Note: the PDK is modified. The flow below ran on ASAP7 with modified .lib files, in which the cells' delays, pin capacitances and power were randomly rescaled. The results are therefore not those of the original ASAP7. The other PDK files (.lef, .gds, wire RC) are unchanged.

--- config.mk ---
export PLATFORM = asap7
export DESIGN_NAME = e203_exu_disp_fwd_flat
export DESIGN_NICKNAME = d
export VERILOG_FILES = /design/src/rtl/e203_exu_disp_fwd_pkg.sv /design/src/rtl/e203_exu_disp_fwd_if.sv /design/src/rtl/e203_exu_disp_fwd_hist.sv /design/src/rtl/e203_exu_disp_fwd.sv /design/src/flat_wrapper.sv
export SDC_FILE = /design/constraint.sdc
export NUM_CORES = 1
export LEC_CHECK = 0
export ABC_AREA = 0
export BUFFER_PORTS_ARGS = -buffer_cell BUFx2_ASAP7_75t_R
export CORE_MARGIN = 0.75
export CORE_UTILIZATION = 40
export CORNER = WC
export CTS_BUF_LIST = BUFx4_ASAP7_75t_R
export DETAILED_ROUTE_END_ITERATION = 10
export GPL_TIMING_DRIVEN = 0
export SLEW_MARGIN = 0
export SYNTH_ARGS = -nofsm -noshare
export SYNTH_HDL_FRONTEND = slang
export SYNTH_SLANG_ARGS = --single-unit
export WC_NLDM_LIB_FILES = /design/modified/asap7sc7p5t_AO_RVT_SS_nldm_211120.lib /design/modified/asap7sc7p5t_INVBUF_RVT_SS_nldm_220122.lib /design/modified/asap7sc7p5t_OA_RVT_SS_nldm_211120.lib /design/modified/asap7sc7p5t_SIMPLE_RVT_SS_nldm_211120.lib /design/modified/asap7sc7p5t_SEQ_RVT_SS_nldm_220123.lib
--- constraint.sdc ---
# times in ps, capacitances in fF
create_clock -name clk -period 810 [get_ports clk]
set_input_delay 81 -clock clk [delete_from_list [all_inputs] [get_ports clk]]
set_output_delay 81 -clock clk [all_outputs]
set_load 2 [all_outputs]
--- src/rtl/e203_exu_disp_fwd_pkg.sv ---
// Shared defaults for the dispatch/forwarding slice.
// Widths and depths used when no override is given.
package e203_exu_disp_fwd_pkg;

    localparam int E203_FWD_XLEN      = 32;
    localparam int E203_FWD_RFIDX_W   = 5;
    localparam int E203_FWD_NWB       = 2;
    localparam int E203_FWD_DEPTH     = 2;
    localparam int E203_FWD_NRS       = 2;
    localparam int E203_FWD_PAYLOAD_W = 64;
    localparam int E203_FWD_CNT_W     = 16;

endpackage

--- src/rtl/e203_exu_disp_fwd_if.sv ---
// Dispatch, write-back and staged-output signal bundle.
// master drives requests and write-backs, slave is the forwarding block.
interface e203_exu_disp_fwd_if
    import e203_exu_disp_fwd_pkg::*;
#(
    parameter int XLEN      = E203_FWD_XLEN,
    parameter int RFIDX_W   = E203_FWD_RFIDX_W,
    parameter int NWB       = E203_FWD_NWB,
    parameter int NRS       = E203_FWD_NRS,
    parameter int PAYLOAD_W = E203_FWD_PAYLOAD_W
);

    logic [NWB-1:0]         wb_valid;
    logic [NWB-1:0]         wb_rdwen;
    logic [NWB*RFIDX_W-1:0] wb_rdidx;
    logic [NWB*XLEN-1:0]    wb_wdat;

    logic                   i_valid;
    logic                   i_ready;
    logic [NRS-1:0]         i_rsen;
    logic [NRS*RFIDX_W-1:0] i_rsidx;
    logic [NRS*XLEN-1:0]    i_rsdat;
    logic [NRS-1:0]         i_oitf_match;
    logic                   i_waw_dep;
    logic [PAYLOAD_W-1:0]   i_payload;

    logic                   o_valid;
    logic                   o_ready;
    logic [NRS*XLEN-1:0]    o_rsdat;
    logic [NRS-1:0]         o_fwd_hit;
    logic [PAYLOAD_W-1:0]   o_payload;

    modport master (
        output wb_valid, wb_rdwen, wb_rdidx, wb_wdat,
        output i_valid, i_rsen, i_rsidx, i_rsdat,
        output i_oitf_match, i_waw_dep, i_payload,
        output o_ready,
        input  i_ready, o_valid, o_rsdat, o_fwd_hit, o_payload
    );

    modport slave (
        input  wb_valid, wb_rdwen, wb_rdidx, wb_wdat,
        input  i_valid, i_rsen, i_rsidx, i_rsdat,
        input  i_oitf_match, i_waw_dep, i_payload,
        input  o_ready,
        output i_ready, o_valid, o_rsdat, o_fwd_hit, o_payload
    );

endinterface

--- src/rtl/e203_exu_disp_fwd_hist.sv ---
// Priority lookup of one source operand against live write-back
// and the shared write-back history (entry e = age*NWB + channel).
module e203_exu_disp_fwd_hist
    import e203_exu_disp_fwd_pkg::*;
#(
    parameter int XLEN    = E203_FWD_XLEN,
    parameter int RFIDX_W = E203_FWD_RFIDX_W,
    parameter int NWB     = E203_FWD_NWB,
    parameter int DEPTH   = E203_FWD_DEPTH
) (
    input  logic                         i_rsen,
    input  logic [RFIDX_W-1:0]           i_rsidx,
    input  logic [XLEN-1:0]              i_rsdat,
    input  logic [NWB-1:0]               i_wb_live,
    input  logic [NWB*RFIDX_W-1:0]       i_wb_rdidx,
    input  logic [NWB*XLEN-1:0]          i_wb_wdat,
    input  logic [NWB*DEPTH-1:0]         i_hv,
    input  logic [NWB*DEPTH*RFIDX_W-1:0] i_hidx,
    input  logic [NWB*DEPTH*XLEN-1:0]    i_hdat,
    output logic [XLEN-1:0]              o_dat,
    output logic                         o_live_hit,
    output logic                         o_hit
);

    localparam int NE = NWB * DEPTH;

    logic w_en;

    assign w_en = i_rsen & (i_rsidx != '0);

    // Scan lowest priority first so the highest-priority match is written last.
    always_comb begin
        o_dat      = '0;
        o_live_hit = 1'b0;
        o_hit      = 1'b0;
        if (w_en) begin
            o_dat = i_rsdat;
            for (int e = NE - 1; e >= 0; e--) begin
                if (i_hv[e] && (i_hidx[e*RFIDX_W +: RFIDX_W] == i_rsidx)) begin
                    o_dat = i_hdat[e*XLEN +: XLEN];
                    o_hit = 1'b1;
                end
            end
            for (int c = NWB - 1; c >= 0; c--) begin
                if (i_wb_live[c] && (i_wb_rdidx[c*RFIDX_W +: RFIDX_W] == i_rsidx)) begin
                    o_dat      = i_wb_wdat[c*XLEN +: XLEN];
                    o_hit      = 1'b1;
                    o_live_hit = 1'b1;
                end
            end
        end
    end

endmodule

--- src/rtl/e203_exu_disp_fwd.sv ---
// Operand forwarding and dispatch staging between regfile read and issue.
// Holds the write-back history, hazard stall, output stage and statistics.
module e203_exu_disp_fwd
    import e203_exu_disp_fwd_pkg::*;
#(
    parameter int XLEN      = E203_FWD_XLEN,
    parameter int RFIDX_W   = E203_FWD_RFIDX_W,
    parameter int NWB       = E203_FWD_NWB,
    parameter int DEPTH     = E203_FWD_DEPTH,
    parameter int NRS       = E203_FWD_NRS,
    parameter int PAYLOAD_W = E203_FWD_PAYLOAD_W,
    parameter int CNT_W     = E203_FWD_CNT_W
) (
    input  logic                clk,
    input  logic                rst,
    input  logic                flush,
    e203_exu_disp_fwd_if.slave  io,
    output logic [CNT_W-1:0]    stat_fwd_cnt,
    output logic [CNT_W-1:0]    stat_stall_cnt
);

    localparam int NE = NWB * DEPTH;

    logic [NE-1:0]           r_hv;
    logic [NE*RFIDX_W-1:0]   r_hidx;
    logic [NE*XLEN-1:0]      r_hdat;

    logic                    r_valid;
    logic [NRS*XLEN-1:0]     r_rsdat;
    logic [NRS-1:0]          r_hit;
    logic [PAYLOAD_W-1:0]    r_payload;
    logic [CNT_W-1:0]        r_fwd_cnt;
    logic [CNT_W-1:0]        r_stall_cnt;

    logic [NWB-1:0]          w_wb_live;
    logic [NRS*XLEN-1:0]     w_rsdat;
    logic [NRS-1:0]          w_live_hit;
    logic [NRS-1:0]          w_hit;
    logic                    w_haz;
    logic                    w_accept;

    for (genvar c = 0; c < NWB; c++) begin : g_live
        assign w_wb_live[c] = io.wb_valid[c] & io.wb_rdwen[c]
                            & (io.wb_rdidx[c*RFIDX_W +: RFIDX_W] != '0);
    end

    for (genvar k = 0; k < NRS; k++) begin : g_rs
        e203_exu_disp_fwd_hist #(
            .XLEN    (XLEN),
            .RFIDX_W (RFIDX_W),
            .NWB     (NWB),
            .DEPTH   (DEPTH)
        ) u_hist (
            .i_rsen     (io.i_rsen[k]),
            .i_rsidx    (io.i_rsidx[k*RFIDX_W +: RFIDX_W]),
            .i_rsdat    (io.i_rsdat[k*XLEN +: XLEN]),
            .i_wb_live  (w_wb_live),
            .i_wb_rdidx (io.wb_rdidx),
            .i_wb_wdat  (io.wb_wdat),
            .i_hv       (r_hv),
            .i_hidx     (r_hidx),
            .i_hdat     (r_hdat),
            .o_dat      (w_rsdat[k*XLEN +: XLEN]),
            .o_live_hit (w_live_hit[k]),
            .o_hit      (w_hit[k])
        );
    end

    // A history hit cannot clear an OITF match: only live write-back can.
    assign w_haz = io.i_waw_dep | (|(io.i_rsen & io.i_oitf_match & ~w_live_hit));

    assign io.i_ready = ~rst & ~flush & ~w_haz & (~r_valid | io.o_ready);
    assign w_accept   = io.i_valid & io.i_ready;

    // History shift register: age0 takes live GPR writes, older ages shift down.
    always_ff @(posedge clk) begin
        if (rst || flush) begin
            r_hv   <= '0;
            r_hidx <= '0;
            r_hdat <= '0;
        end else begin
            for (int c = 0; c < NWB; c++) begin
                r_hv[c]                      <= w_wb_live[c];
                r_hidx[c*RFIDX_W +: RFIDX_W] <= io.wb_rdidx[c*RFIDX_W +: RFIDX_W];
                r_hdat[c*XLEN +: XLEN]       <= io.wb_wdat[c*XLEN +: XLEN];
            end
            for (int e = NWB; e < NE; e++) begin
                r_hv[e]                      <= r_hv[e-NWB];
                r_hidx[e*RFIDX_W +: RFIDX_W] <= r_hidx[(e-NWB)*RFIDX_W +: RFIDX_W];
                r_hdat[e*XLEN +: XLEN]       <= r_hdat[(e-NWB)*XLEN +: XLEN];
            end
        end
    end

    // One-entry output stage; captured data is frozen until the next accept.
    always_ff @(posedge clk) begin
        if (rst) begin
            r_valid   <= 1'b0;
            r_rsdat   <= '0;
            r_hit     <= '0;
            r_payload <= '0;
        end else if (flush) begin
            r_valid <= 1'b0;
        end else if (w_accept) begin
            r_valid   <= 1'b1;
            r_rsdat   <= w_rsdat;
            r_hit     <= w_hit;
            r_payload <= io.i_payload;
        end else if (io.o_ready) begin
            r_valid <= 1'b0;
        end
    end

    // Saturating statistics; flush leaves them untouched.
    always_ff @(posedge clk) begin
        if (rst) begin
            r_fwd_cnt   <= '0;
            r_stall_cnt <= '0;
        end else begin
            if (w_accept && (|w_hit) && (r_fwd_cnt != '1))
                r_fwd_cnt <= r_fwd_cnt + CNT_W'(1);
            if (io.i_valid && w_haz && (r_stall_cnt != '1))
                r_stall_cnt <= r_stall_cnt + CNT_W'(1);
        end
    end

    assign io.o_valid   = r_valid;
    assign io.o_rsdat   = r_rsdat;
    assign io.o_fwd_hit = r_hit;
    assign io.o_payload = r_payload;
    assign stat_fwd_cnt   = r_fwd_cnt;
    assign stat_stall_cnt = r_stall_cnt;

endmodule
--- src/flat_wrapper.sv ---
// flat-port wrapper written by rule: the top's interface ports become plain ports
module e203_exu_disp_fwd_flat import e203_exu_disp_fwd_pkg::*;
#(
    parameter int XLEN      = E203_FWD_XLEN,
    parameter int RFIDX_W   = E203_FWD_RFIDX_W,
    parameter int NWB       = E203_FWD_NWB,
    parameter int DEPTH     = E203_FWD_DEPTH,
    parameter int NRS       = E203_FWD_NRS,
    parameter int PAYLOAD_W = E203_FWD_PAYLOAD_W,
    parameter int CNT_W     = E203_FWD_CNT_W
)
  (clk, rst, flush, stat_fwd_cnt, stat_stall_cnt, io_wb_valid, io_wb_rdwen, io_wb_rdidx, io_wb_wdat, io_i_valid, io_i_rsen, io_i_rsidx, io_i_rsdat, io_i_oitf_match, io_i_waw_dep, io_i_payload, io_o_ready, io_i_ready, io_o_valid, io_o_rsdat, io_o_fwd_hit, io_o_payload);
  e203_exu_disp_fwd_if #(.XLEN(XLEN), .RFIDX_W(RFIDX_W), .NWB(NWB), .NRS(NRS), .PAYLOAD_W(PAYLOAD_W)) io_i ();
  input  logic clk;
  input  logic rst;
  input  logic flush;
  output logic [CNT_W-1:0] stat_fwd_cnt;
  output logic [CNT_W-1:0] stat_stall_cnt;
  input wire logic [$bits(io_i.wb_valid)-1:0] io_wb_valid;
  input wire logic [$bits(io_i.wb_rdwen)-1:0] io_wb_rdwen;
  input wire logic [$bits(io_i.wb_rdidx)-1:0] io_wb_rdidx;
  input wire logic [$bits(io_i.wb_wdat)-1:0] io_wb_wdat;
  input wire logic [$bits(io_i.i_valid)-1:0] io_i_valid;
  input wire logic [$bits(io_i.i_rsen)-1:0] io_i_rsen;
  input wire logic [$bits(io_i.i_rsidx)-1:0] io_i_rsidx;
  input wire logic [$bits(io_i.i_rsdat)-1:0] io_i_rsdat;
  input wire logic [$bits(io_i.i_oitf_match)-1:0] io_i_oitf_match;
  input wire logic [$bits(io_i.i_waw_dep)-1:0] io_i_waw_dep;
  input wire logic [$bits(io_i.i_payload)-1:0] io_i_payload;
  input wire logic [$bits(io_i.o_ready)-1:0] io_o_ready;
  output wire logic [$bits(io_i.i_ready)-1:0] io_i_ready;
  output wire logic [$bits(io_i.o_valid)-1:0] io_o_valid;
  output wire logic [$bits(io_i.o_rsdat)-1:0] io_o_rsdat;
  output wire logic [$bits(io_i.o_fwd_hit)-1:0] io_o_fwd_hit;
  output wire logic [$bits(io_i.o_payload)-1:0] io_o_payload;
  assign io_i.wb_valid = io_wb_valid;
  assign io_i.wb_rdwen = io_wb_rdwen;
  assign io_i.wb_rdidx = io_wb_rdidx;
  assign io_i.wb_wdat = io_wb_wdat;
  assign io_i.i_valid = io_i_valid;
  assign io_i.i_rsen = io_i_rsen;
  assign io_i.i_rsidx = io_i_rsidx;
  assign io_i.i_rsdat = io_i_rsdat;
  assign io_i.i_oitf_match = io_i_oitf_match;
  assign io_i.i_waw_dep = io_i_waw_dep;
  assign io_i.i_payload = io_i_payload;
  assign io_i.o_ready = io_o_ready;
  assign io_i_ready = io_i.i_ready;
  assign io_o_valid = io_i.o_valid;
  assign io_o_rsdat = io_i.o_rsdat;
  assign io_o_fwd_hit = io_i.o_fwd_hit;
  assign io_o_payload = io_i.o_payload;
  e203_exu_disp_fwd #(.XLEN(XLEN), .RFIDX_W(RFIDX_W), .NWB(NWB), .DEPTH(DEPTH), .NRS(NRS), .PAYLOAD_W(PAYLOAD_W), .CNT_W(CNT_W)) u_core (.clk(clk), .rst(rst), .flush(flush), .io(io_i), .stat_fwd_cnt(stat_fwd_cnt), .stat_stall_cnt(stat_stall_cnt));
endmodule
--- asap7_excerpts/config.mk ---
# From asap7/config.mk (excerpt)
# A value set with ?= is a default, which the design's own settings replace.
export DONT_USE_CELLS          = *x1p*_ASAP7* *xp*_ASAP7*
export DONT_USE_CELLS          += SDF* ICG*
export MIN_ROUTING_LAYER       ?= M2
export MIN_CLK_ROUTING_LAYER   ?= M4
export MAX_ROUTING_LAYER       ?= M7
--- asap7_excerpts/tech.lef ---
# From asap7/lef/asap7_tech_1x_201209.lef (excerpt)
LAYER M1
  TYPE ROUTING ;
  DIRECTION VERTICAL ;
  PITCH 0.036 ;
  WIDTH 0.018 ;
END M1
LAYER M2
  TYPE ROUTING ;
  DIRECTION HORIZONTAL ;
  WIDTH 0.018 ;
  PITCH 0.045 0.036 ;
END M2
LAYER M3
  TYPE ROUTING ;
  DIRECTION VERTICAL ;
  PITCH 0.036 ;
  WIDTH 0.018 ;
END M3
LAYER M4
  TYPE ROUTING ;
  DIRECTION HORIZONTAL ;
  PITCH 0.048 ;
  WIDTH 0.024 ;
END M4
LAYER M5
  TYPE ROUTING ;
  DIRECTION VERTICAL ;
  PITCH 0.048 ;
  WIDTH 0.024 ;
END M5
LAYER M6
  TYPE ROUTING ;
  DIRECTION HORIZONTAL ;
  PITCH 0.064 ;
  WIDTH 0.032 ;
END M6
LAYER M7
  TYPE ROUTING ;
  DIRECTION VERTICAL ;
  PITCH 0.064 ;
  WIDTH 0.032 ;
  TYPE ROUTING ;
  DIRECTION VERTICAL ;
END M7
# From asap7/lef/asap7sc7p5t_28_R_1x_220121a.lef (excerpt)
SITE asap7sc7p5t
  CLASS CORE ;
  SIZE 0.054 BY 0.270 ;
END asap7sc7p5t
--- asap7_excerpts/setRC.tcl ---
# From asap7/setRC.tcl (excerpt)
# Resistance in kohm and capacitance in fF, per um of wire. Final timing uses extracted values instead.
set_layer_rc -layer M2 -resistance 4.62311E-02 -capacitance 1.84542E-01
set_layer_rc -layer M3 -resistance 3.63251E-02 -capacitance 1.53955E-01
set_layer_rc -layer M4 -resistance 2.03083E-02 -capacitance 1.89434E-01
set_layer_rc -layer M5 -resistance 1.93005E-02 -capacitance 1.71593E-01
set_layer_rc -layer M6 -resistance 1.18619E-02 -capacitance 1.76146E-01
set_layer_rc -layer M7 -resistance 1.25311E-02 -capacitance 1.47030E-01
set_wire_rc -signal -resistance 3.23151E-02 -capacitance 1.73323E-01
set_wire_rc -clock -resistance 5.13971E-02 -capacitance 1.44549E-01
--- asap7_excerpts/modified/cells.lib ---
/* modified .lib: these are not the original PDK's values */
/* Excerpt of the modified library that the flow read. Cells: for some kinds of gate, the type with
   the most instances after synthesis (run 1). It also covers part of the worst setup path after
   synthesis (run 1). Some of that path's arcs have their delay table, with only the index points
   near the path's slews and loads. Of an arc's conditions, only those that set its delay on the
   path are kept. The other tables are samples, cut to their first index points. Units and nominal
   conditions, the same in each file, are given once. Everything else is left out. */
/* /design/modified/asap7sc7p5t_AO_RVT_SS_nldm_211120.lib (modified) */
library (asap7sc7p5t_AO_RVT_SS_nldm_211120) {
  delay_model : table_lookup;
  capacitive_load_unit (1,ff);
  leakage_power_unit : "1pW";
  time_unit : "1ps";
  voltage_unit : "1V";
  input_threshold_pct_fall : 50;
  input_threshold_pct_rise : 50;
  nom_voltage : 0.63;
  output_threshold_pct_fall : 50;
  output_threshold_pct_rise : 50;
  slew_lower_threshold_pct_fall : 10;
  slew_lower_threshold_pct_rise : 10;
  slew_upper_threshold_pct_fall : 90;
  slew_upper_threshold_pct_rise : 90;
  lu_table_template (delay_template_7x7_x1) {
    variable_1 : input_net_transition;
    variable_2 : total_output_net_capacitance;
  }
  power_lut_template (power_template_7x7_x1) {
    variable_1 : input_transition_time;
    variable_2 : total_output_net_capacitance;
  }
  cell (AO21x1_ASAP7_75t_R) {
    area : 0.08748;
    leakage_power () {
      value : 2090.2;
    }
    pin (Y) {
      direction : output;
      function : "(A1 * A2) + (B)";
      internal_power () {
        related_pin : "B";
        when : "(!A1 * !A2)";
        rise_power (power_template_7x7_x1) {
          index_1 ("5, 10");
          index_2 ("0.72, 1.44, 2.88");
          values ( \
            "0.0454121, 0.0469018, 0.0480403", \
            "0.0440966, 0.045644, 0.0468901" \
          );
        }
      }
    }
    pin (A1) {
      direction : input;
      capacitance : 0.41675;
    }
    pin (A2) {
      direction : input;
      capacitance : 0.427884;
    }
    pin (B) {
      direction : input;
      capacitance : 0.428604;
    }
  }
  cell (AOI221x1_ASAP7_75t_R) {
    area : 0.20412;
    pin (Y) {
      direction : output;
      function : "(!A1 * !B1 * !C) + (!A1 * !B2 * !C) + (!A2 * !B1 * !C) + (!A2 * !B2 * !C)";
      timing () {
        related_pin : "A2";
        timing_sense : negative_unate;
        timing_type : combinational;
        when : "(A1 * !B1 * !B2 * !C)";
        cell_fall (delay_template_7x7_x1) {
          index_1 ("20, 40, 80");
          index_2 ("0.72, 1.44");
          values ( \
            "23.2881, 29.4381", \
            "28.0835, 34.2164", \
            "36.0365, 43.211" \
          );
        }
      }
    }
    pin (A1) {
      direction : input;
      capacitance : 0.664915;
    }
    pin (A2) {
      direction : input;
      capacitance : 0.62834;
    }
    pin (B1) {
      direction : input;
      capacitance : 0.665929;
    }
    pin (B2) {
      direction : input;
      capacitance : 0.633609;
    }
    pin (C) {
      direction : input;
      capacitance : 0.661463;
    }
  }
}
/* /design/modified/asap7sc7p5t_INVBUF_RVT_SS_nldm_220122.lib (modified) */
library (asap7sc7p5t_INVBUF_RVT_SS_nldm_211120) {
  lu_table_template (delay_template_7x7_x1) {
    variable_1 : input_net_transition;
    variable_2 : total_output_net_capacitance;
  }
  power_lut_template (power_template_7x7_x1) {
    variable_1 : input_transition_time;
    variable_2 : total_output_net_capacitance;
  }
  cell (BUFx2_ASAP7_75t_R) {
    area : 0.0729;
    leakage_power () {
      value : 3413.48;
    }
    pin (Y) {
      direction : output;
      function : "A";
      internal_power () {
        related_pin : "A";
        rise_power (power_template_7x7_x1) {
          index_1 ("5, 10, 20");
          index_2 ("1.44, 2.88");
          values ( \
            "0.0931151, 0.0973563", \
            "0.0918279, 0.0959269", \
            "0.0889957, 0.0924691" \
          );
        }
      }
    }
    pin (A) {
      direction : input;
      capacitance : 0.43559;
    }
  }
  cell (BUFx6f_ASAP7_75t_R) {
    area : 0.1458;
    pin (Y) {
      direction : output;
      function : "A";
      timing () {
        related_pin : "A";
        timing_sense : positive_unate;
        timing_type : combinational;
        cell_fall (delay_template_7x7_x1) {
          index_1 ("10, 20, 40, 80");
          index_2 ("2.88, 5.76, 11.52, 23.04");
          values ( \
            "30.1369, 34.0853, 40.7299, 52.6356", \
            "34.2818, 38.3091, 45.0273, 56.9216", \
            "42.4697, 46.5245, 53.2075, 65.0593", \
            "54.5266, 58.8863, 65.9681, 78.0933" \
          );
        }
      }
    }
    pin (A) {
      direction : input;
      capacitance : 0.962546;
    }
  }
  cell (INVx1_ASAP7_75t_R) {
    area : 0.04374;
    leakage_power () {
      value : 940.52;
    }
    pin (Y) {
      direction : output;
      function : "!A";
      timing () {
        related_pin : "A";
        timing_sense : negative_unate;
        timing_type : combinational;
        cell_rise (delay_template_7x7_x1) {
          index_1 ("5, 10");
          index_2 ("0.72, 1.44, 2.88");
          values ( \
            "7.7501, 11.4062, 18.6254", \
            "9.13029, 12.8116, 20.0391" \
          );
        }
      }
    }
    pin (A) {
      direction : input;
      capacitance : 0.486163;
    }
  }
}
/* /design/modified/asap7sc7p5t_OA_RVT_SS_nldm_211120.lib (modified) */
library (asap7sc7p5t_OA_RVT_SS_nldm_211120) {
  lu_table_template (delay_template_7x7_x1) {
    variable_1 : input_net_transition;
    variable_2 : total_output_net_capacitance;
  }
  cell (OA211x2_ASAP7_75t_R) {
    area : 0.11664;
    leakage_power () {
      value : 3344.63;
    }
    pin (Y) {
      direction : output;
      function : "(A1 * B * C) + (A2 * B * C)";
    }
    pin (A1) {
      direction : input;
      capacitance : 0.352964;
    }
    pin (A2) {
      direction : input;
      capacitance : 0.375494;
    }
    pin (B) {
      direction : input;
      capacitance : 0.284655;
    }
    pin (C) {
      direction : input;
      capacitance : 0.292622;
    }
  }
  cell (OAI21x1_ASAP7_75t_R) {
    area : 0.11664;
    pin (Y) {
      direction : output;
      function : "(!A1 * !A2) + (!B)";
      timing () {
        related_pin : "B";
        timing_sense : negative_unate;
        timing_type : combinational;
        when : "(!A1 * A2)";
        cell_rise (delay_template_7x7_x1) {
          index_1 ("20, 40");
          index_2 ("0.72, 1.44");
          values ( \
            "8.79509, 10.786", \
            "11.6098, 14.3904" \
          );
        }
      }
    }
    pin (A1) {
      direction : input;
      capacitance : 0.802027;
    }
    pin (A2) {
      direction : input;
      capacitance : 0.682006;
    }
    pin (B) {
      direction : input;
      capacitance : 0.910697;
    }
  }
}
/* /design/modified/asap7sc7p5t_SIMPLE_RVT_SS_nldm_211120.lib (modified) */
library (asap7sc7p5t_SIMPLE_RVT_SS_nldm_211120) {
  lu_table_template (delay_template_7x7_x1) {
    variable_1 : input_net_transition;
    variable_2 : total_output_net_capacitance;
  }
  cell (AND2x2_ASAP7_75t_R) {
    area : 0.08748;
    leakage_power () {
      value : 4268.49;
    }
    pin (Y) {
      direction : output;
      function : "(A * B)";
    }
    pin (A) {
      direction : input;
      capacitance : 0.460921;
    }
    pin (B) {
      direction : input;
      capacitance : 0.5051;
    }
  }
  cell (AND5x2_ASAP7_75t_R) {
    area : 0.2916;
    pin (Y) {
      direction : output;
      function : "(A * B * C * D * E)";
      timing () {
        related_pin : "B";
        timing_sense : positive_unate;
        timing_type : combinational;
        cell_rise (delay_template_7x7_x1) {
          index_1 ("5, 10, 20");
          index_2 ("5.76, 11.52, 23.04");
          values ( \
            "70.1958, 91.9137, 131.803", \
            "71.5929, 93.3133, 133.199", \
            "74.321, 96.0452, 135.932" \
          );
        }
      }
    }
    pin (A) {
      direction : input;
      capacitance : 0.958738;
    }
    pin (B) {
      direction : input;
      capacitance : 0.911656;
    }
    pin (C) {
      direction : input;
      capacitance : 0.939684;
    }
    pin (D) {
      direction : input;
      capacitance : 0.908445;
    }
    pin (E) {
      direction : input;
      capacitance : 0.894112;
    }
  }
  cell (NAND2x1_ASAP7_75t_R) {
    area : 0.08748;
    leakage_power () {
      value : 1152.49;
    }
    pin (Y) {
      direction : output;
      function : "(!A) + (!B)";
      timing () {
        related_pin : "A";
        timing_sense : negative_unate;
        timing_type : combinational;
        cell_rise (delay_template_7x7_x1) {
          index_1 ("5, 10");
          index_2 ("0.72, 1.44, 2.88");
          values ( \
            "16.3039, 21.4736, 31.5953", \
            "18.0948, 23.3089, 33.4725" \
          );
        }
      }
    }
    pin (A) {
      direction : input;
      capacitance : 0.887903;
    }
    pin (B) {
      direction : input;
      capacitance : 0.887466;
    }
  }
  cell (NOR2x1_ASAP7_75t_R) {
    area : 0.08748;
    leakage_power () {
      value : 1758.29;
    }
    pin (Y) {
      direction : output;
      function : "(!A * !B)";
      timing () {
        related_pin : "A";
        timing_sense : negative_unate;
        timing_type : combinational;
        cell_rise (delay_template_7x7_x1) {
          index_1 ("5, 10");
          index_2 ("0.72, 1.44");
          values ( \
            "15.897, 21.1981", \
            "17.7576, 23.098" \
          );
        }
      }
    }
    pin (A) {
      direction : input;
      capacitance : 0.893195;
    }
    pin (B) {
      direction : input;
      capacitance : 0.907871;
    }
  }
  cell (OR2x2_ASAP7_75t_R) {
    area : 0.08748;
    leakage_power () {
      value : 3224.76;
    }
    pin (Y) {
      direction : output;
      function : "(A) + (B)";
    }
    pin (A) {
      direction : input;
      capacitance : 0.525068;
    }
    pin (B) {
      direction : input;
      capacitance : 0.540371;
    }
  }
  cell (OR4x1_ASAP7_75t_R) {
    area : 0.10206;
    pin (Y) {
      direction : output;
      function : "(A) + (B) + (C) + (D)";
      timing () {
        related_pin : "C";
        timing_sense : positive_unate;
        timing_type : combinational;
        cell_fall (delay_template_7x7_x1) {
          index_1 ("40, 80, 160");
          index_2 ("0.72, 1.44, 2.88");
          values ( \
            "67.752, 74.6212, 85.6416", \
            "74.7349, 81.7173, 92.8006", \
            "84.4248, 91.7332, 103.401" \
          );
        }
      }
    }
    pin (A) {
      direction : input;
      capacitance : 0.614927;
    }
    pin (B) {
      direction : input;
      capacitance : 0.565967;
    }
    pin (C) {
      direction : input;
      capacitance : 0.561497;
    }
    pin (D) {
      direction : input;
      capacitance : 0.58269;
    }
  }
  cell (XNOR2x2_ASAP7_75t_R) {
    area : 0.16038;
    leakage_power () {
      value : 3771.95;
    }
    pin (Y) {
      direction : output;
      function : "(A * B) + (!A * !B)";
      timing () {
        related_pin : "A";
        timing_sense : negative_unate;
        timing_type : combinational;
        when : "!B";
        cell_rise (delay_template_7x7_x1) {
          index_1 ("20, 40");
          index_2 ("1.44, 2.88");
          values ( \
            "39.3119, 43.6684", \
            "43.0888, 47.4428" \
          );
        }
      }
    }
    pin (A) {
      direction : input;
      capacitance : 0.857081;
    }
    pin (B) {
      direction : input;
      capacitance : 0.815851;
    }
  }
}
/* /design/modified/asap7sc7p5t_SEQ_RVT_SS_nldm_220123.lib (modified) */
library (asap7sc7p5t_SEQ_RVT_SS_nldm_220123) {
  lu_table_template (delay_template_7x7) {
    variable_1 : input_net_transition;
    variable_2 : total_output_net_capacitance;
  }
  power_lut_template (passive_power_template_7x1) {
    variable_1 : input_transition_time;
  }
  cell (DFFHQNx1_ASAP7_75t_R) {
    area : 0.2916;
    leakage_power () {
      value : 3179.72;
    }
    pin (QN) {
      direction : output;
      function : "IQN";
      timing () {
        related_pin : "CLK";
        timing_sense : non_unate;
        timing_type : rising_edge;
        cell_rise (delay_template_7x7) {
          index_1 ("5, 10");
          index_2 ("0.72, 1.44, 2.88");
          values ( \
            "44.7808, 49.7476, 57.8804", \
            "45.9553, 50.9187, 59.0554" \
          );
        }
      }
    }
    pin (CLK) {
      direction : input;
      capacitance : 0.348378;
      internal_power () {
        when : "(!D * !QN)";
        fall_power (passive_power_template_7x1) {
          index_1 ("5, 10, 20");
          values ( \
            "0.401659, 0.399787, 0.396141" \
          );
        }
      }
    }
    pin (D) {
      direction : input;
      capacitance : 0.409286;
    }
    ff (IQN,IQNN) {
      clocked_on : "CLK";
      next_state : "!D";
    }
  }
}
(results with the modified .lib)
; Yosys cells after proc, flatten, opt, wreduce, memory -nomap -nowiden
; Cells that the tools add are included.
[classes]
addsub = 2
n_eq_ne = 14
n_mux = 36
bitwise = 19
reduce_logical = 26
[op_table]
columns = cell, count
row1 = $mux 32, 14
row2 = $eq 5x5->1, 12
row3 = $add 16x1->16 const B, 2
row4 = $ne 16x16->1 const B, 2
row5 = $mux 1, 22
row6 = $reduce_bool 5->1, 4
row7 = $logic_and 1x1->1, 16
row8 = $and 1x1->1, 10
row9 = $reduce_or 2->1, 3
row10 = $and 2x2->2, 2
row11 = $not 1->1, 4
row12 = $not 2->2, 1
row13 = $or 1x1->1, 2
row14 = $reduce_and 2->1, 1
row15 = $reduce_bool 2->1, 1
row16 = $logic_or 1x1->1, 1
[totals]
regBits = 315
inputBits = 226
out_inout_bits = 164
wordCells = 106

; Logic depth before layout (Yosys ltp)
; Gate-level depths: netlist (run 1).
[logic_depth]
depth_word = 16
depth_mapped = 11
ltp_nobuf = 7

; Modules after synthesis
; From an unflattened synthesis (run 1), not the netlist that was laid out.
[hier_totals]
hier_cells = 2463
hier_area_um2 = 295.639
[modules_own_cells]
columns = mod, instances, cells_each, area_per_inst_um2
row1 = e203_exu_disp_fwd, 1, 1409, 178.620
row2 = e203_exu_disp_fwd_hist, 2, 527, 58.510

; Least setup slack after synthesis (run 1)
; Ideal clock, no wire load.
[synth_path]
path_type = input to register
start = input port io_i_rsidx[4]
end = register u_core.r_fwd_cnt[14] (netlist: u_core.stat_fwd_cnt[14])
setup_time_ps = 18.7
arrival_time_ps = 579.7
t_required_ps = 791.3
setup_slack_ps = 211.6
stages = 11
n_path_buf = 4
path_cell_list = BUFx4f -> XNOR2x2 -> AND5x2 -> AOI221x1 -> OR4x1 -> BUFx6f -> BUFx6f -> OA33x2 -> BUFx6f -> OR5x1 -> OAI21x1
[synth_between]
elab_chain_len = 15
[synth_rtl]
columns = element, line_no
row1 = "start, declared", flat_wrapper.sv:25  ; input wire logic [$bits(io_i.i_rsidx)-1:0] io_i_rsidx;
row2 = $eq 5x5->1, e203_exu_disp_fwd_hist.sv:45  ; if (i_wb_live[c] && (i_wb_rdidx[c*RFIDX_W +: RFIDX_W] == i_rsidx)) begin
row3 = $logic_and 1x1->1, e203_exu_disp_fwd_hist.sv:45
row4 = $mux 1 (2 in a row), e203_exu_disp_fwd_hist.sv:45
row5 = $mux 1, e203_exu_disp_fwd_hist.sv:36  ; if (w_en) begin
row6 = $not 2->2, e203_exu_disp_fwd.sv:70  ; assign w_haz = io.i_waw_dep | (|(io.i_rsen & io.i_oitf_match & ~w_live_hit));
row7 = $and 2x2->2, e203_exu_disp_fwd.sv:70
row8 = $reduce_or 2->1, e203_exu_disp_fwd.sv:70
row9 = $or 1x1->1, e203_exu_disp_fwd.sv:70
row10 = $not 1->1, e203_exu_disp_fwd.sv:72  ; assign io.i_ready = ~rst & ~flush & ~w_haz & (~r_valid | io.o_ready);
row11 = $and 1x1->1 (2 in a row), e203_exu_disp_fwd.sv:72
row12 = $and 1x1->1, e203_exu_disp_fwd.sv:73  ; assign w_accept = io.i_valid & io.i_ready;
row13 = $logic_and 1x1->1 (*) (2 in a row), e203_exu_disp_fwd.sv:120  ; if (w_accept && (|w_hit) && (r_fwd_cnt != '1))
row14 = "end signal, assigned", e203_exu_disp_fwd.sv:121  ; r_fwd_cnt <= r_fwd_cnt + CNT_W'(1);
row15 = "end, declared", e203_exu_disp_fwd.sv:32  ; logic [CNT_W-1:0] r_fwd_cnt;
; Mark *: on every way between the ends. The rest lies on a longest branch, timed or not.
; A chain may end at the register's enable or synchronous reset.

; Worst setup path after layout (run 1)
[layout_path]
start = register u_core.r_hidx[17]
end = register u_core.r_fwd_cnt[14] (netlist: u_core.stat_fwd_cnt[14])
[layout_between]
elab_chain_len = 12
[layout_rtl]
columns = element, line_no
row1 = "start, declared", e203_exu_disp_fwd.sv:25  ; logic [NE*RFIDX_W-1:0] r_hidx;
row2 = "start signal, assigned by index", e203_exu_disp_fwd.sv:84  ; r_hidx[c*RFIDX_W +: RFIDX_W] <= io.wb_rdidx[c*RFIDX_W +: RFIDX_W];
row3 = "start signal, assigned by index", e203_exu_disp_fwd.sv:89  ; r_hidx[e*RFIDX_W +: RFIDX_W] <= r_hidx[(e-NWB)*RFIDX_W +: RFIDX_W];
row4 = $eq 5x5->1, e203_exu_disp_fwd_hist.sv:39  ; if (i_hv[e] && (i_hidx[e*RFIDX_W +: RFIDX_W] == i_rsidx)) begin
row5 = $logic_and 1x1->1, e203_exu_disp_fwd_hist.sv:39
row6 = $mux 1 (4 in a row), e203_exu_disp_fwd_hist.sv:39
row7 = $mux 1 (2 in a row), e203_exu_disp_fwd_hist.sv:45
row8 = $mux 1, e203_exu_disp_fwd_hist.sv:36
row9 = $reduce_or 2->1 (*), e203_exu_disp_fwd.sv:120
row10 = $logic_and 1x1->1 (*) (2 in a row), e203_exu_disp_fwd.sv:120
; Marks and branches as above.

; Cells and area after synthesis (run 1), for the excerpt's cell types
[synth_cells_by_type]
columns = cell, count, area_um2
row1 = DFFHQNx1, 315, 91.854
row2 = BUFx2, 280, 20.412
row3 = INVx1, 233, 10.191
row4 = AO21x1, 231, 20.208
row5 = OA211x2, 131, 15.280
row6 = AND2x2, 95, 8.311
row7 = NOR2x1, 95, 8.311
row8 = OR2x2, 77, 6.736
row9 = XNOR2x2, 50, 8.019
row10 = OAI21x1, 39, 4.549
row11 = AOI221x1, 33, 6.736
row12 = NAND2x1, 29, 2.537
row13 = OR4x1, 20, 2.041
row14 = BUFx6f, 5, 0.729
row15 = AND5x2, 4, 1.166
row16 = other types (23), 332, 38.812
row17 = all cells, 1969, 245.892

; Worst setup path after synthesis (run 1), arc by arc
; Ideal clock, no wire load.
[synth_launch]
path_type = input to register
port_arrival_ps = 81.0
[synth_path_arcs]
columns = cell, pins, edges, in_slew_ps, load_cap_fF, arc_delay_ps
row1 = BUFx4f, A -> Y, fall -> fall, 0.0, 5.78, 34.5
row2 = XNOR2x2, A -> Y, fall -> rise, 25.8, 0.91, 38.8
row3 = AND5x2, B -> Y, rise -> rise, 13.5, 5.22, 70.5
row4 = AOI221x1, A2 -> Y, rise -> fall, 53.9, 1.12, 34.5
row5 = OR4x1, C -> Y, fall -> fall, 46.8, 0.96, 71.2
row6 = BUFx6f, A -> Y, fall -> fall, 27.5, 4.45, 39.5
row7 = BUFx6f, A -> Y, fall -> fall, 18.0, 4.33, 35.5
row8 = OA33x2, B3 -> Y, fall -> fall, 17.5, 2.24, 42.2
row9 = BUFx6f, A -> Y, fall -> fall, 21.0, 6.73, 39.9
row10 = OR5x1, E -> Y, fall -> fall, 22.2, 0.91, 82.8
row11 = OAI21x1, B -> Y, fall -> rise, 31.0, 0.41, 9.3
[synth_capture]
arrival_time_ps = 579.7
t_required_ps = 791.3
setup_slack_ps = 211.6

(results with the modified .lib)
==> flow_summary.toml, run 1 <==
[outcome]
outcome = "finished clean"

[worst_hold_path]
holdPathStages = 4
hp-class = "primary input to flop"

[critical_path]
cp_data_required_time_ps = 975
r2r_slack_ps = 232
cp_max_fo = 10
cp.arrival_ps = 743
worstSetupStartpointType = "flop"
reg2reg_depth = 8
endpoint_kind = "flop"
critical_path_class = "flop to flop"

[sta]
skew_ps = 17.3
tightestPinTransition_ps = 165
setup_viol = 0
maxSlewViolCount = 0
slew_headroom_pct = 48.4
timing.final.ws_setup_ps = 232
setup-tns-final_ps = 0
period_minus_slack_ps = 578
period_share_pct = 71.4
hold_viol = 0
fmax_mhz = 1730
rsz0062_at_grt = "no"

[synth]
synth_compound_area_share_pct = 29.9
yosysWarnings = 1
synthTopCellsByArea = "DFFHQNx1, BUFx2, AO21x1"
synthCells = 1969
post-synth-top-area-cell = "DFFHQNx1"
synthAdderAreaFrac_pct = 0
syn_nets = 2195
synth_comb_area_leader = "compound AO/OA/AOI/OAI gates"
synth_cell_types = 38
synth_xor_area_share_pct = 3.93
avgSynthCellArea_um2 = 0.125
ys_seq_area_share_pct = 37.4
synth_seq_cells = 315
synth_simple_gate_area_share_pct = 15.8
synthDominantCellAreaShare_pct = 37.4
syn_area_um2 = 246

[finish]
fin_cells = 2920
layout-drive-gt1-share_pct = 55.5
antenna_cells = 0
synthToLayoutAreaGrowth_pct = 25.9
layout.nets = 2917

[drt]
drt_pre_antenna_iters = 4
wl_per_cell_um = 2.79
vias = 22100
vias_per_cell = 7.56
ant_nets = 0
drtIter0Drc = 490
drc = 0
wl_um = 8160

[clock_network]
cts_buffers = 59
cts_tree = "done"
cts_setup_buffers = 0
cts_resized = 0
clk_path_buf_depth = 3
htreeDepth = 2
clkSlewWorstSetupHoldPaths_ps = 30
clock_latency_ps = 190
root_buffer = "BUFx4"
cts_num_sinks = 315

[floorplan]
rows = 91
io_pins = 390
start_util_pct = 40.4
coreArea_um2 = 609
die-area_um2 = 691
die_h_um = 26.3
die_w_um = 26.3

[power]
power_density_mw_per_mm2 = 2120
peakVddDrop_mv = 0.821
p_leak_uw = 6.41

[placed_design]
dp_cells = 2529
port_buffers = 378
gp_congestion = 0.612
dp_worst_setup_slack_ps = 102
dp_hpwl_um = 5900

[global_route]
grt_first_pass_wirelength_um = 11600
grt_overflow_total = 0
grt_use_total_pct = 13.6
grt_pass1_vias = 20000
grt_max_degree = 16

[run]
cap_violations = 0
registers in the layout, summed over array words and instances (netlist names):
register,cells
u_core.r_hidx,20
u_core.stat_stall_cnt,16
u_core.stat_fwd_cnt,16
u_core.io.o_rsdat,64
u_core.io.o_valid,1
u_core.io.o_payload,64
u_core.r_hdat,128
u_core.io.o_fwd_hit,2
u_core.r_hv,4
repair_timing:
action,4_1_cts,5_1_grt
endpoints found under the hold margin,175,44
endpoints found under the setup margin,0,0
hold buffers,239,44
cells in the mapped netlist (all sizes together):
master / n
AOI22: 3
AO221: 2
OA222: 1
OA21: 66
AND5: 8
OR5: 12
AO32: 66
AOI211: 3
OAI21: 39
AOI21: 35
AO22: 3
AND2: 95
BUF: 294
NOR3: 7
AOI221: 33
NOR2: 96
AO21: 231
XOR2: 8
OR2: 77
AND4: 4
OR4: 20
DFFHQN: 315
XNOR2: 52
AND3: 51
OA33: 2
OR3: 19
NAND2: 29
OA211: 131
OAI22: 1
AO222: 31
AO31: 2
INV: 233
worst paths after layout:
path,from,end
worst max-delay path,u_core.r_hidx[17],u_core.stat_fwd_cnt[14]
worst min-delay path,io_wb_wdat[63],u_core.r_hdat[63]
worst max register to register,u_core.r_hidx[17],u_core.stat_fwd_cnt[14]
worst min register to register,u_core.r_hdat[42],u_core.r_hdat[106]
cells in the final DEF (no fill, tap or decap), types with 7 or more instances in the layout:
| master | count |
|---|---|
| BUFx2 | 941 |
| DFFHQNx1 | 315 |
| INVx1 | 244 |
| AO21x1 | 231 |
| OA211x2 | 131 |
| NOR2x1 | 95 |
| AND2x2 | 95 |
| BUFx4 | 92 |
| OR2x2 | 77 |
| OA21x2 | 66 |
| AO32x1 | 66 |
| AND3x1 | 51 |
| XNOR2x2 | 50 |
| OAI21x1 | 39 |
| AOI21x1 | 35 |
| AOI221x1 | 33 |
| AO222x2 | 31 |
| NAND2x1 | 29 |
| OR4x1 | 20 |
| OR3x1 | 19 |
| OR5x1 | 12 |
| XOR2x2 | 8 |
| NOR3x1 | 7 |
| BUFx3 | 7 |
metrics by stage:
step                      cell area [um^2]  hold slack [ps]  power, uW  utilization, %
after global placement                 279             54.7        424            45.8
after CTS                              306            0.630        656            50.3
after floorplan                        246             52.5        395               -
after detailed placement               279             55.4        425            45.8
final                                  310             15.4        657            50.8
after global routing                   310           0.0478        679            50.8
area by class of cell:
| cell class | instances | area [um^2] |
|---|---|---|
| Clock inverter | 16 | 0.787 |
| Fill cell | 3328 | 299 |
| Timing Repair Buffer | 661 | 48.2 |
| Clock buffer | 92 | 9.39 |
| Tap cell | 182 | 5.31 |
| Inverter | 233 | 10.2 |
| Buffer | 294 | 22.0 |
| Sequential cell | 315 | 91.9 |
| Multi-Input combinational cell | 1127 | 122 |
report_power, final:
group | leakage (uW) | internal [uW] | switching [uW]
clock | 0.285 | 110 | 120
combinational | 5.30 | 39.9 | 45.8
sequential | 0.820 | 330 | 5.35
worst max-delay path, stage by stage, from the launching register on:
cell and delay [ps]:
DFFHQNx1 59, XOR2x2 43, AND5x1 121, NAND2x1 77, AND5x1 70, OA33x2 45, BUFx6f 41, OR5x1 85
OAI21x1 10
kinds of logic (layout without fill, tap and decap cells):
| logic type | count (synthesis) | in the layout |
|---|---|---|
| compound gates | 649 | 649 |
| buf+inv | 527 | 1296 |
| simple gates | 418 | 418 |
| flops | 315 | 315 |
| xor+xnor | 60 | 60 |
metal layers:
metal | up-vias | global-route usage [%] | wire, um
M3 | 1732 | 26.9 | 3800
M4 | 343 | 4.40 | 977
M5 | 0 | 4.15 | 339
M2 | 11800 | 31.0 | 3040
M7 | - | 0 | 0
M6 | 0 | 0 | 0
M1 | 8147 | - | -
No activity file was read; power rests on OpenSTA's default activity.
==> inputs of run 2 (changes only) <==
--- a/config.mk
+++ b/config.mk
@@ -5,7 +5,7 @@
 export SDC_FILE = /design/constraint.sdc
 export NUM_CORES = 1
 export LEC_CHECK = 0
-export ABC_AREA = 0
+export ABC_AREA = 1
 export BUFFER_PORTS_ARGS = -buffer_cell BUFx2_ASAP7_75t_R
 export CORE_MARGIN = 0.75
 export CORE_UTILIZATION = 40
==> constraint.sdc (replaced) <==
# times in ps, capacitances in fF
create_clock -name clk -period 510 [get_ports clk]
set_input_delay 51 -clock clk [delete_from_list [all_inputs] [get_ports clk]]
set_output_delay 51 -clock clk [all_outputs]
set_load 2 [all_outputs]
(results with the modified .lib)
==> flow_summary.toml, run 2 <==
[outcome]
outcome = "finished clean"

[finish]
regArea_um2 = 91.9
layout-drive-gt1-share_pct = 50.7
largest_register_ffs = 128
final_core_util_pct = 54.0
final_cell_mix = "BUFx2, INVx1, OAI21x1"
largest_register = "u_core.r_hdat"
nFillCells = 3873
synthToLayoutAreaGrowth_pct = 33.1
layout.nets = 3801
multi_input_comb_area_um2 = 148
antenna_cells = 0
layout_commonest_cell = "BUFx2"

[sta]
tightestPinTransition_ps = 162
maxSlewViolCount = 0
period_minus_slack_ps = 505
hold_viol = 0
hold_slack_ps = 12.8
rsz0062_at_grt = "yes"
setup-tns-final_ps = 0
fmax_mhz = 1980
skew_ps = 11.8
slew_headroom_pct = 49.4
period_share_pct = 99.0
setup_viol = 0

[critical_path]
worstSetupStartpointType = "primary input"
slowest_stage = "BUFx3"
crit_family = "buffers and inverters"
endpoint_kind = "flop"
cp.arrival_ps = 683
critPathMaxStageDelay_ps = 68
crit_path_end = "u_core.io.o_payload[15]"
crit_chain = "BUFx2, BUFx2, BUFx2, NOR2x1, AO21x1, BUFx3, OAI22x1, INVx2, AOI211x1, BUFx3, NAND2x2, INVx2, BUFx2, OA21x2, OA21x2, BUFx2, BUFx2, BUFx2"
r2r_slack_ps = 6
reg2reg_depth = 12
cp_max_fo = 10
r2r-start = "u_core.io.o_valid"
crit_start = "io_wb_rdidx[8]"
cp_data_required_time_ps = 688
critical_path_class = "primary input to flop"
r2r_end = "u_core.io.o_payload[15]"
cp.depth = 18
path_buf_inv = 11
cp_common_cell = "BUFx2"

[global_route]
grt_use_m2_pct = 29.2
top_usage_layer = "M2"
grtUsagem3_pct = 27.6
grt_max_degree = 17
grt_use_m4_pct = 4.09
grt_pass1_vias = 23900
grt_use_total_pct = 13.2
grt_first_pass_wirelength_um = 13000
grt_overflow_total = 0

[run]
cap_violations = 0

[floorplan]
die-area_um2 = 784
coreArea_um2 = 693
start_util_pct = 40.6
die_h_um = 28.0
rows = 97
die_w_um = 28.0
io_pins = 390

[synth]
synth_xor_area_share_pct = 2.93
synth_comb_area_leader = "compound AO/OA/AOI/OAI gates"
synthDominantCellAreaShare_pct = 32.7
yosysWarnings = 1
synthCells = 2478
avgSynthCellArea_um2 = 0.113
syn_area_um2 = 281
synth_most_common_cell = "INVx1"
synth_simple_gate_area_share_pct = 15.6
yosys-top-cells-count = "INVx1, OAI21x1, DFFHQNx1, OA21x2, NAND2x1"
synth_compound_area_share_pct = 34.0
ys_seq_area_share_pct = 32.7
synthAdderAreaFrac_pct = 0
synth_flop_cell = "DFFHQNx1"
ys_async_sr_fraction_pct = 0
syn_nets = 2704
synth_seq_cells = 315
post-synth-top-area-cell = "DFFHQNx1"
synthTopCellsByArea = "DFFHQNx1, OAI21x1, OA21x2"
synth_cell_types = 32

[clock_network]
clock_latency_ps = 187
htreeDepth = 2
root_buffer = "BUFx4"
cts_tree = "done"
cts_num_sinks = 315
cts_buffers = 61
clk_path_buf_depth = 3
clkSlewWorstSetupHoldPaths_ps = 28

[placed_design]
port_buffers = 372
gp_congestion = 0.596
dp_hpwl_um = 6450

[power]
power_density_mw_per_mm2 = 2920
p_leak_uw = 8.21
peakVddDrop_mv = 1.30

[drt]
drtIter0Drc = 261
drt_pre_antenna_iters = 4
wl_um = 8820
vias_per_cell = 6.54
ant_nets = 0
wl_per_cell_um = 2.29
drc = 0
vias = 25200

[worst_hold_path]
hp-class = "primary input to flop"
-- run 2: cell families after synthesis --
kind of cell | count (synthesis)
AOI/OAI and AO/OA | 874
buffers and inverters | 761
and+or+nand+nor | 477
DFF | 315
xor gates and xnor gates | 51
-- run 2: through the flow --
stage	power [uW]	area [um^2]	worst slack, ps	instances
floorplan	654	281	23.3	2478
finish	1090	374	5.00	3861
CTS	1090	369	-5.30	3797
global route	1130	374	-21.4	3861
global placement	700	315	-139	3093
detailed placement	702	315	-139	3093
-- run 2: tightest hold or removal path, delay by kind of cell --
kind / cells / cell delay, ps
AND/OR/NAND/NOR: 2 / 21
AO/OA/AOI/OAI: 5 / 58
buffers and inverters: 4 / 67
-- run 2: routing by layer --
| metal | up-vias | wire, um |
|---|---|---|
| M1 | 9895 | - |
| M2 | 13500 | 3260 |
| M3 | 1526 | 4350 |
| M4 | 316 | 913 |
| M5 | 0 | 303 |
| M6 | 0 | 0 |
| M7 | - | 0 |
-- run 2: how the worst min path moves through the flow --
stage,end,cells past startpoint,slack [ps],startpoint
detailed placement,u_core.stat_stall_cnt[7],1,55,u_core.stat_stall_cnt[7]
CTS,u_core.io.o_payload[17],6,0.01,io_i_payload[17]
global route,u_core.io.o_rsdat[47],11,0.09,io_i_rsdat[47]
finish,u_core.io.o_rsdat[50],11,13,io_i_rsdat[50]
global placement,u_core.stat_stall_cnt[7],1,55,u_core.stat_stall_cnt[7]
floorplan,u_core.stat_stall_cnt[7],1,52,u_core.stat_stall_cnt[7]
-- run 2: where the power goes --
part	total (uW)	leakage [uW]	switching, uW	internal [uW]
Combinational	201	7.11	103	91.1
Clock	360	0.279	190	170
Sequential	530	0.820	4.51	525
Total	1090	8.21	298	785
-- run 2: timing repair --
action / in CTS / in global routing
hold buffers: 597 / 60
hold endpoints to repair: 218 / 72
setup buffers: 2 / 4
pin swaps: 2 / 0
resized for setup: 7 / 12
setup endpoints to repair: 43 / 103
-- run 2: area by class of cell --
class	instances	area share, %
Buffer	237	5.05
Tap cell	243	1.89
Sequential cell	315	24.6
Clock buffer	89	2.43
Clock inverter	17	0.238
Timing Repair Buffer	1035	20.2
Multi-Input combinational cell	1402	39.5
Inverter	523	6.13
==> inputs of run 3 (changes only) <==
--- a/config.mk
+++ b/config.mk
@@ -5,7 +5,6 @@
 export SDC_FILE = /design/constraint.sdc
 export NUM_CORES = 1
 export LEC_CHECK = 0
-export ABC_AREA = 1
 export BUFFER_PORTS_ARGS = -buffer_cell BUFx2_ASAP7_75t_R
 export CORE_MARGIN = 0.75
 export CORE_UTILIZATION = 40
(results with the modified .lib)
==> flow_summary.toml, run 3 (same netlist as run 1, synthesis figures left out) <==
[outcome]
outcome = "finished clean"

[floorplan]
coreArea_um2 = 609
io_pins = 390
start_util_pct = 40.4
rows = 91
die-area_um2 = 691
die_h_um = 26.3
die_w_um = 26.3

[finish]
largest_register_ffs = 128
fin_cells = 3107
antenna_cells = 0
synthToLayoutAreaGrowth_pct = 32.7
layout.nets = 3110
nFillCells = 3217
largest_register = "u_core.r_hdat"
layout-drive-gt1-share_pct = 58.9
final_cell_mix = "BUFx2, DFFHQNx1, INVx1"
layout_commonest_cell = "BUFx2"

[sta]
skew_ps = 15.4
rsz0062_at_grt = "yes"
period_share_pct = 99.9
timing.final.ws_setup_ps = 0.345
hold_viol = 0
fmax_mhz = 1960
setup_viol = 0
hold_slack_ps = 14.0
maxSlewViolCount = 0
tightestPinTransition_ps = 137
period_minus_slack_ps = 510
slew_headroom_pct = 57.2

[drt]
drtIter0Drc = 315
wl_m3_um = 4070
drc = 0
vias = 23000
wl_um = 8470
drt_pre_antenna_iters = 4
vias_per_cell = 7.41
ant_nets = 0
wl_m4_um = 1020
wl_per_cell_um = 2.73
wl_m2_um = 3050

[clock_network]
cts_tree = "done"
cts_num_sinks = 315
clock_latency_ps = 190
root_buffer = "BUFx4"
cts_buffers = 58
clk_path_buf_depth = 3
htreeDepth = 2
clkSlewWorstSetupHoldPaths_ps = 29

[global_route]
grt_pass1_vias = 20600
grt_use_total_pct = 14.1
grt_max_degree = 17
grt_overflow_total = 0
grt_first_pass_wirelength_um = 12100

[power]
peakVddDrop_mv = 0.966
p_leak_uw = 7.03
power_uw = 1050
power_density_mw_per_mm2 = 3210

[critical_path]
cp_max_fo = 10
critical_path_class = "primary input to flop"
endpoint_kind = "flop"
cp.arrival_ps = 678
worstSetupStartpointType = "primary input"
cp_data_required_time_ps = 678

[placed_design]
dp_hpwl_um = 5920
port_buffers = 378
dp_worst_setup_slack_ps = -146
dp_cells = 2529
gp_congestion = 0.617

[run]
cap_violations = 0

[worst_hold_path]
hp-class = "primary input to flop"
-- run 3: cell count changes in the layout (fill, tap and decap cells not counted), sizes merged, moves of 126 or more --
| cell | change |
|---|---|
| NAND2 | -186 |
| INV | -293 |
| OAI21 | -277 |
| OA211 | +127 |
| OA21 | -190 |
| BUF | -126 |
-- run 3: metal layers --
| metal | track usage [%] | part of all wire [%] | vias to the layer above |
|---|---|---|---|
| M7 | 0 | 0 | - |
| M6 | 0 | 0.012 | 0 |
| M5 | 3.84 | 4.0 | 4 |
| M4 | 4.49 | 12 | 359 |
| M3 | 28.8 | 48 | 1843 |
| M2 | 31.5 | 36 | 12300 |
| M1 | - | - | 8525 |
-- run 3: power breakdown --
part	total, uW	switching (uW)	internal, uW
clock	357	191	166
combinational	156	78.2	72.1
sequential	534	8.53	525
total	1050	277	763
-- run 3: path summary, 6_finish.rpt --
check	from	endpoint	slack (ps)	depth (start not counted)
hold / removal	io_wb_valid[1]	u_core.r_hv[1]	14	5
hold reg to reg	u_core.r_hdat[37]	u_core.r_hdat[101]	49	1
setup reg to reg	u_core.r_hidx[16]	u_core.stat_fwd_cnt[8]	0.4	8
setup / recovery	io_wb_rdidx[1]	u_core.io.o_rsdat[47]	0.3	11
-- run 3: final cells by class --
type | count | area, um^2 | share of cell area (%)
Timing Repair Buffer | 856 | 63.2 | 19.4
Clock buffer | 87 | 8.88 | 2.72
Clock inverter | 14 | 0.816 | 0.250
Buffer | 292 | 23.0 | 7.04
Tap cell | 182 | 5.31 | 1.63
Inverter | 233 | 10.2 | 3.12
Sequential cell | 315 | 91.9 | 28.2
Multi-Input combinational cell | 1128 | 123 | 37.7
-- run 3: worst max-delay path: stages --
cell and delay, ps:
BUFx2 28, BUFx2 45, OR5x1 80, AND3x1 63, BUFx2 87, AND2x2 67
NOR2x1 59, BUFx2 87, AO222x2 52, OA211x2 24, BUFx2 28
-- run 3: stage by stage --
step	instance area [um^2]	util, %	setup TNS [ps]
5_1_grt	326	53.6	-15.3
3_5_place_dp	280	45.9	-16459
4_1_cts	321	52.8	0
3_3_place_gp	280	45.9	-15608
2_1_floorplan	247	-	-811
6_report	326	53.6	0
-- run 3: timing repair --
item / in CTS / in global routing
setup endpoints to repair: 54 / 47
hold endpoints to repair: 222 / 55
gates resized for setup: 19 / 12
gates cloned: 2 / 0
setup buffers: 18 / 10
hold buffers: 394 / 55
pin swaps: 16 / 7
